File: config.mk
export PLATFORM = ihp-sg13g2
export DESIGN_NAME = sccb_write_master
export DESIGN_NICKNAME = d
export VERILOG_FILES = /design/src/rtl/sccb_write_master.sv
export SDC_FILE = /design/constraint.sdc
export NUM_CORES = 1
export LEC_CHECK = 0
export BUFFER_PORTS_ARGS = -buffer_cell sg13g2_buf_2
export CORE_MARGIN = 20
export CORE_UTILIZATION = 52
export CTS_CLUSTER_DIAMETER = 150
export CTS_CLUSTER_SIZE = 5
export DETAILED_ROUTE_END_ITERATION = 8
export GPL_TIMING_DRIVEN = 0
export HOLD_SLACK_MARGIN = 0.12
export PLACE_DENSITY_LB_ADDON = 0.05
export RECOVER_POWER = 100
export SKIP_LAST_GASP = 1
export SLEW_MARGIN = 20
export SYNTH_ARGS = -nofsm -noshare
export SYNTH_HDL_FRONTEND = slang
export SYNTH_SLANG_ARGS = --single-unit
File: constraint.sdc
create_clock -name clk_i -period 1.25 [get_ports clk_i]
set_clock_uncertainty 0.05 [all_clocks]
set_input_delay 0.25 -clock clk_i [delete_from_list [all_inputs] [get_ports clk_i]]
set_output_delay 0.25 -clock clk_i [all_outputs]
set_load 0.02 [all_outputs]
File: src/rtl/sccb_write_master.sv
// SCCB (OV7670-style) single-register 3-phase write master: ID byte, sub-address, data.
// Define SCCB_ACK_CHECK_EN to sample the 9th bit of each phase and flag a NACK.
module sccb_write_master #(
    parameter int         QTR_DIV = 250,
    parameter logic [7:0] DEV_ID  = 8'h42
) (
    input  logic       clk_i,
    input  logic       rst_i,
    input  logic       start_i,
    input  logic [7:0] reg_addr_i,
    input  logic [7:0] reg_data_i,
    input  logic       siod_i,
    output logic       ready_o,
    output logic       done_o,
    output logic       nack_o,
    output logic       sioc_o,
    output logic       siod_o,
    output logic       siod_oe_o
);
    localparam int            QW   = (QTR_DIV > 1) ? $clog2(QTR_DIV) : 1;
    localparam logic [QW-1:0] QMAX = QW'(QTR_DIV - 1);

    typedef enum logic [2:0] {
        S_IDLE  = 3'd0,
        S_START = 3'd1,
        S_BIT   = 3'd2,
        S_STOP  = 3'd3,
        S_DONE  = 3'd4
    } state_t;

    state_t        r_state, w_state_nxt;
    logic [QW-1:0] r_qcnt, w_qcnt_nxt;
    logic [1:0]    r_step, w_step_nxt;
    logic [3:0]    r_bit, w_bit_nxt;
    logic [1:0]    r_phase, w_phase_nxt;
    logic [23:0]   r_shift, w_shift_nxt;
    logic          r_sioc, w_sioc_nxt;
    logic          r_siod, w_siod_nxt;
    logic          r_oe, w_oe_nxt;
    logic          r_nack, w_nack_nxt;
    logic          w_busy;
    logic          w_tick;

`ifndef SCCB_ACK_CHECK_EN
    logic w_unused_siod;
    assign w_unused_siod = siod_i;
`endif

    assign ready_o   = (r_state == S_IDLE) || (r_state == S_DONE);
    assign done_o    = (r_state == S_DONE);
    assign nack_o    = r_nack;
    assign sioc_o    = r_sioc;
    assign siod_o    = r_siod;
    assign siod_oe_o = r_oe;

    always_ff @(posedge clk_i or posedge rst_i) begin
        if (rst_i) begin
            r_state <= S_IDLE;
            r_qcnt  <= '0;
            r_step  <= 2'd0;
            r_bit   <= 4'd0;
            r_phase <= 2'd0;
            r_sioc  <= 1'b1;
            r_siod  <= 1'b1;
            r_oe    <= 1'b0;
            r_nack  <= 1'b0;
        end else begin
            r_state <= w_state_nxt;
            r_qcnt  <= w_qcnt_nxt;
            r_step  <= w_step_nxt;
            r_bit   <= w_bit_nxt;
            r_phase <= w_phase_nxt;
            r_sioc  <= w_sioc_nxt;
            r_siod  <= w_siod_nxt;
            r_oe    <= w_oe_nxt;
            r_nack  <= w_nack_nxt;
        end
    end

    // Frame shifter carries no control meaning, so it is left out of reset.
    always_ff @(posedge clk_i) begin
        r_shift <= w_shift_nxt;
    end

    always_comb begin
        w_state_nxt = r_state;
        w_qcnt_nxt  = r_qcnt;
        w_step_nxt  = r_step;
        w_bit_nxt   = r_bit;
        w_phase_nxt = r_phase;
        w_shift_nxt = r_shift;
        w_sioc_nxt  = r_sioc;
        w_siod_nxt  = r_siod;
        w_oe_nxt    = r_oe;
        w_nack_nxt  = r_nack;
        w_busy      = (r_state == S_START) || (r_state == S_BIT) || (r_state == S_STOP);
        w_tick      = w_busy && (r_qcnt == QMAX);

        if (w_busy) begin
            w_qcnt_nxt = w_tick ? '0 : r_qcnt + QW'(1);
        end

        case (r_state)
            S_IDLE, S_DONE: begin
                w_state_nxt = S_IDLE;
                if (start_i) begin
                    w_state_nxt = S_START;
                    w_qcnt_nxt  = '0;
                    w_step_nxt  = 2'd0;
                    w_bit_nxt   = 4'd0;
                    w_phase_nxt = 2'd0;
                    w_shift_nxt = {DEV_ID, reg_addr_i, reg_data_i};
                    w_nack_nxt  = 1'b0;
                end
            end
            S_START: begin
                if (w_tick) begin
                    if (r_step == 2'd0) begin
                        w_oe_nxt   = 1'b1;
                        w_siod_nxt = 1'b0;
                        w_step_nxt = 2'd1;
                    end else begin
                        w_sioc_nxt  = 1'b0;
                        w_step_nxt  = 2'd0;
                        w_state_nxt = S_BIT;
                    end
                end
            end
            S_BIT: begin
                if (w_tick) begin
                    w_step_nxt = r_step + 2'd1;
                    case (r_step)
                        2'd0: begin
                            // 9th bit of each phase is released to the pull-up.
                            if (r_bit == 4'd8) begin
                                w_oe_nxt   = 1'b0;
                                w_siod_nxt = 1'b1;
                            end else begin
                                w_oe_nxt   = 1'b1;
                                w_siod_nxt = r_shift[23];
                            end
                        end
                        2'd1: w_sioc_nxt = 1'b1;
                        2'd2: begin
`ifdef SCCB_ACK_CHECK_EN
                            if ((r_bit == 4'd8) && siod_i) begin
                                w_nack_nxt = 1'b1;
                            end
`endif
                        end
                        default: begin
                            w_sioc_nxt = 1'b0;
                            if (r_bit == 4'd8) begin
                                w_bit_nxt = 4'd0;
                                if (r_phase == 2'd2) begin
                                    w_state_nxt = S_STOP;
                                end else begin
                                    w_phase_nxt = r_phase + 2'd1;
                                end
                            end else begin
                                w_bit_nxt   = r_bit + 4'd1;
                                w_shift_nxt = {r_shift[22:0], 1'b0};
                            end
                        end
                    endcase
                end
            end
            S_STOP: begin
                if (w_tick) begin
                    w_step_nxt = r_step + 2'd1;
                    case (r_step)
                        2'd0: begin
                            w_oe_nxt   = 1'b1;
                            w_siod_nxt = 1'b0;
                        end
                        2'd1: w_sioc_nxt = 1'b1;
                        default: begin
                            w_oe_nxt    = 1'b0;
                            w_siod_nxt  = 1'b1;
                            w_step_nxt  = 2'd0;
                            w_state_nxt = S_DONE;
                        end
                    endcase
                end
            end
            default: w_state_nxt = S_IDLE;
        endcase
    end
endmodule

* Word-level counts from Yosys, hierarchy flattened
Cells that the tools add are included.
** Operators by class
- Add/sub/neg operators :: 4
- Eq/ne operators :: 25
- Muxes and demuxes :: 59
- Reduce and logical (&&, ||, !) cells :: 20
** Operators by type and width (count)
- 2-to-1 mux 24 bit :: 4
- case mux 24 bit (2 select lines) :: 1
- 2-to-1 mux 8 bit :: 4
- 2-to-1 mux 3 bit :: 8
- inequality test 2 bit (second input constant) :: 11
- 2-to-1 mux 1 bit :: 19
- 2-to-1 mux 2 bit :: 9
- 2-to-1 mux 4 bit :: 4
- AND reduction 7 bit :: 2
- case mux 3 bit (4 select lines) :: 1
- inequality test 2 x 1 -> 1 bit (second input constant) :: 5
- AND reduction 5 bit :: 2
- case mux 1 bit (3 select lines) :: 3
- adder 8 x 1 -> 8 bit (second input constant) :: 1
- equality test 8 bit (second input constant) :: 1
- case mux 2 bit (4 select lines) :: 1
- case mux 4 bit (2 select lines) :: 1
- AND reduction 8 bit :: 1
- equality test 3 x 2 -> 1 bit (second input constant) :: 2
- case mux 1 bit (2 select lines) :: 3
- AND reduction 6 bit :: 1
- OR reduction 2 bit :: 3
- adder 2 x 1 -> 2 bit (second input constant) :: 2
- adder 4 x 1 -> 4 bit (second input constant) :: 1
- 15 further kinds :: 18
** Storage, ports and cells
- Flip-flop bits (word level) :: 46
- Bits of input ports :: 20
- Output and inout bits :: 6
- Logic and storage cells :: 117

* Logic depth before layout (Yosys ltp)
- Depth after elaboration :: 8
- Depth in mapped cells :: 8
- Depth with buffers taken out :: 5

* Least setup slack after synthesis
Ideal clock, no wire load.
- Path type :: flip-flop to flip-flop
- From :: register r_qcnt[5]
- To :: register r_shift[13]
- Library setup time :: 0.122 ns
- Data arrival time :: 1.221 ns
- Data required time :: 1.078 ns
- Path slack :: -0.143 ns
- Cell stages (with the launch flop) :: 8
- Path buffers :: 2
- Clock period less this slack :: 1.393 ns
- Cell sequence :: dfrbpq_1 -> nand4_1 -> nor4_2 -> nand4_1 -> buf_4 -> nand2_2 -> buf_8 -> mux2_1
** On the way
- Cells in the longest elaborated chain, start to end :: 4
** Ends and longest elaborated chain
- from (decl) :: line 32 : logic [QW-1:0] r_qcnt, w_qcnt_nxt;
- from (signal assigned) :: line 69 : r_qcnt <= w_qcnt_nxt;
- equality test 8 bit :: line 97 : w_tick = w_busy && (r_qcnt == QMAX);
- logical AND 1 bit :: line 97
- inequality test 2 bit (no line)
- AND reduction 5 bit (no line)
- to (signal assigned) :: line 82 : r_shift <= w_shift_nxt;
- to (decl) :: line 36 : logic [23:0] r_shift, w_shift_nxt;
Every way passes these cells.
A chain may end at the register's enable or synchronous reset.

* Worst setup path in the final report
- From :: register r_state[2]
- To :: register r_shift[13]
** On the way
- Cells in the longest elaborated chain, start to end :: 6
- Elaborated cells between the ends (all ways) :: 16
- Those cells by class :: eq/ne: 8; mux: 1; reduce/logical: 7
** Ends and longest elaborated chain
- from (decl) :: line 31 : state_t r_state, w_state_nxt;
- from (signal assigned) :: line 68 : r_state <= w_state_nxt;
- equality test 3 x 1 -> 1 bit / equality test 3 x 2 -> 1 bit (equally long branches) :: line 96, 103
- logical OR 1 bit (2 in series) :: line 96 : w_busy = (r_state == S_START) || (r_state == S_BIT) || (r_state == S_STOP);
- logical AND 1 bit :: line 97
- inequality test 2 bit (no line)
- AND reduction 5 bit (no line)
Parallel ways exist; a longest one is shown, timed or not.

==> results.txt <==
status = finished with violations
violated checks = negative setup slack
clock share of power = 24.9%
n_taps = 0
synth warn = 1
Routability Congestion = 0.481
Clk Latency, worst-skew pair = 0.24 ns
Clock transition at path regs = 0.05 ns
Critical Path Sink Type = flip-flop
number of global-route vias before repair = 1835
CP top delay family = buffers and inverters
largest net degree at the start of global routing = 9
commonest non-fill, non-tap cells in the layout = buf_1, dfrbpq_1, mux2_1
CTS root buf = buf_4
final setup margin = -0.166 ns
H-tree depth = 3
crit path DAT = 1.49 ns
Post-Syn Area per Cell = 18.3 um^2
Clock Path Buffers = 2
RSZ-0062 raised after global routing = true
max-slew violation count = 0
VDD IR max = 3340 uV
Hold Path Class = in -> reg
Global Route Usage Sum = 6.20%
Switching Fraction = 14.0%
max_slew headroom = 87.5%
DR WL Metal3 = 2990 um
ANT cells = 0
Seq pwr share = 72.9%
CTS tree = built
Sink Count = 46
Mapped Cells = 229
Initial Util = 54.1%
WS Path Type = reg -> reg
final hold vios = 0
die width = 130 um
Primary FF master, synth = dfrbpq_1
grt ovf = 0
Metal4 WL = 266 um
Die Area = 16900 um^2
Seq/Total Area, Yosys = 53.6%
initial antenna violation count = 0
simple-gate portion of the synthesized area = 15.6%
Netlist Area Pre-Place = 4200 um^2
P&R area growth vs syn = 29.8%
Die Span Y = 130 um
TritonCTS buffer count = 9
DPL Wire Length = 5030 um
CP max stage cell = dfrbpq_1
share of cells above drive strength 1 = 23.6%
multiplexer area fraction after synthesis = 15.1%
routed wire length = 7630 um
DR DRC count = 0
# IOs = 26
CTS hold repair buffers = 0
PD cells = 481 nW/um^2
min cycle time layout = 1.42 ns
max cap viols = 0
largest family of logic cells by synthesized area = simple AND/OR/NAND/NOR gates
vias per std cell = 5.64
WP buf/inv = 6
CP required = 1.32 ns
post-synthesis compound-gate area fraction = 7.64%
vias = 1889
Synth cell types = 29
Final period util = 113%
DRT iter0 DRCs = 67
XOR/XNOR Fraction of Synth Area = 2.76%
first-pass detailed-route iteration total = 4
# rows = 23
#FFs+latches synth = 46
final setup fails = 39
CP startpoint kind = flip-flop
Worst Tran Pin Value = 0.312 ns
internal power = 0.00226 W
Setup Total Neg Slack = -4.35 ns
Final #Nets = 350
Metal2 WL = 4380 um
max-fanout violation count = 0
Final ANT Viol Nets = 0
CP Cell Sequence = buf_4 -> buf_4 -> nand2b_1 -> nor2_2 -> nand4_1 -> buf_4 -> buf_8 -> nand2_2 -> buf_8 -> buf_16 -> mux2_1
R2R Setup Slk = -0.17 ns
routed wire length per instance = 22.8 um
core box area = 7760 um^2
CP max stage delay = 0.18 ns
Max Freq = 706 MHz
Comb power frac = 2.1%
PortBufs = 23
Lkg Pwr = 182 nW
first-pass GRT wire length = 11700 um
largest fanout on the critical path = 8
final core occ = 70.3%
most frequent CP cell = buf_4
NetSw = 0.000369 W
## timing repair
item	in CTS	in global routing
resized for setup	35	25
pin swaps	8	6
setup buffers	29	15
setup endpoints to repair	38	46
## synth_stat cells (2+ instances only)
master	count	area, um^2
mux2_1	35	635
nor3_1	3	27.2
buf_4	2	29.0
dfrbpq_1	46	2250
nand2b_1	3	27.2
xnor2_1	3	43.5
o21ai_1	23	209
and2_1	5	45.4
nor2b_1	2	18.1
a21oi_1	7	63.5
or2_1	2	18.1
nand3_1	14	127
and3_1	2	25.4
xor2_1	5	72.6
inv_1	20	109
nand4_1	3	32.7
nand2_1	13	94.3
buf_1	6	43.5
a22oi_1	2	21.7
nand2_2	2	21.8
nor4_1	3	32.7
nor2_1	21	152
## path summary, 6_finish.rpt
path,from,to,depth (start not counted)
setup / recovery,r_state[2],r_shift[13],11
hold / removal,reg_data_i[0],r_shift[0],3
setup reg to reg,r_state[2],r_shift[13],11
hold reg to reg,r_shift[22],r_shift[23],2
max in group asynchronous,rst_i,siod_o,4
min in group asynchronous,rst_i,r_state[1],3
## registers in the layout (all words and copies together), names as in the netlist
signal	count
r_step	2
sioc_o	1
r_bit	4
siod_o	1
siod_oe_o	1
r_shift	24
r_state	3
r_qcnt	8
r_phase	2
## cell type report
class	count	area, um^2
Fill cell	355	2310
Sequential cell	46	2270
Multi-Input combinational cell	152	1800
Timing Repair Buffer	70	836
Tie cell	25	181
Clock buffer	14	167
Inverter	20	109
Buffer	6	76.2
Clock inverter	2	10.9
## power groups by stage
| stage | Clock (W) | Sequential (W) | Combinational (W) |
|---|---|---|---|
| final | 0.000654 | 0.00191 | 0.0000563 |
| after global routing | 0.000731 | 0.00191 | 0.0000623 |
| after global placement | 0 | 0.00194 | 0.0000510 |
| after floorplan | 0 | 0.00194 | 0.0000290 |
| after detailed placement | 0 | 0.00194 | 0.0000546 |
| after CTS | 0.000666 | 0.00191 | 0.0000549 |
## tightest hold or removal path, stage by stage
cell and delay (ns):
buf_2 0.06, inv_1 0.03, o21ai_1 0.05
## per-stage QoR
stage	std cells	total power [W]	cell area (um^2)	worst slack [ns]	hold WS (ns)
after global routing	335	0.00270	5450	-0.271	0.127
after global placement	275	0.00199	4600	-0.356	0.229
after floorplan	252	0.00196	4390	-0.0825	0.216
final	335	0.00262	5450	-0.166	0.138
after detailed placement	288	0.00199	4690	-0.668	0.233
after CTS	326	0.00263	5270	-0.168	0.132
## kinds of logic (layout without fill, tap and decap cells)
kind of cell / after synthesis / after routing
muxes: 35 / 35
DFF: 46 / 46
other: 2 / 25
and+or+nand+nor: 75 / 75
buffers and inverters: 29 / 112
AOI/OAI and AO/OA: 34 / 34
xor gates and xnor gates: 8 / 8
## metal layers
metal   vias up  GRT usage [%]  share of wire [%]
Metal1      997              -                  -
Metal5        -              0                  0
Metal4        0              0                3.5
Metal2      847           17.2                 57
Metal3       45           8.70                 39
Note: power is estimated with default switching activity, not from simulation.
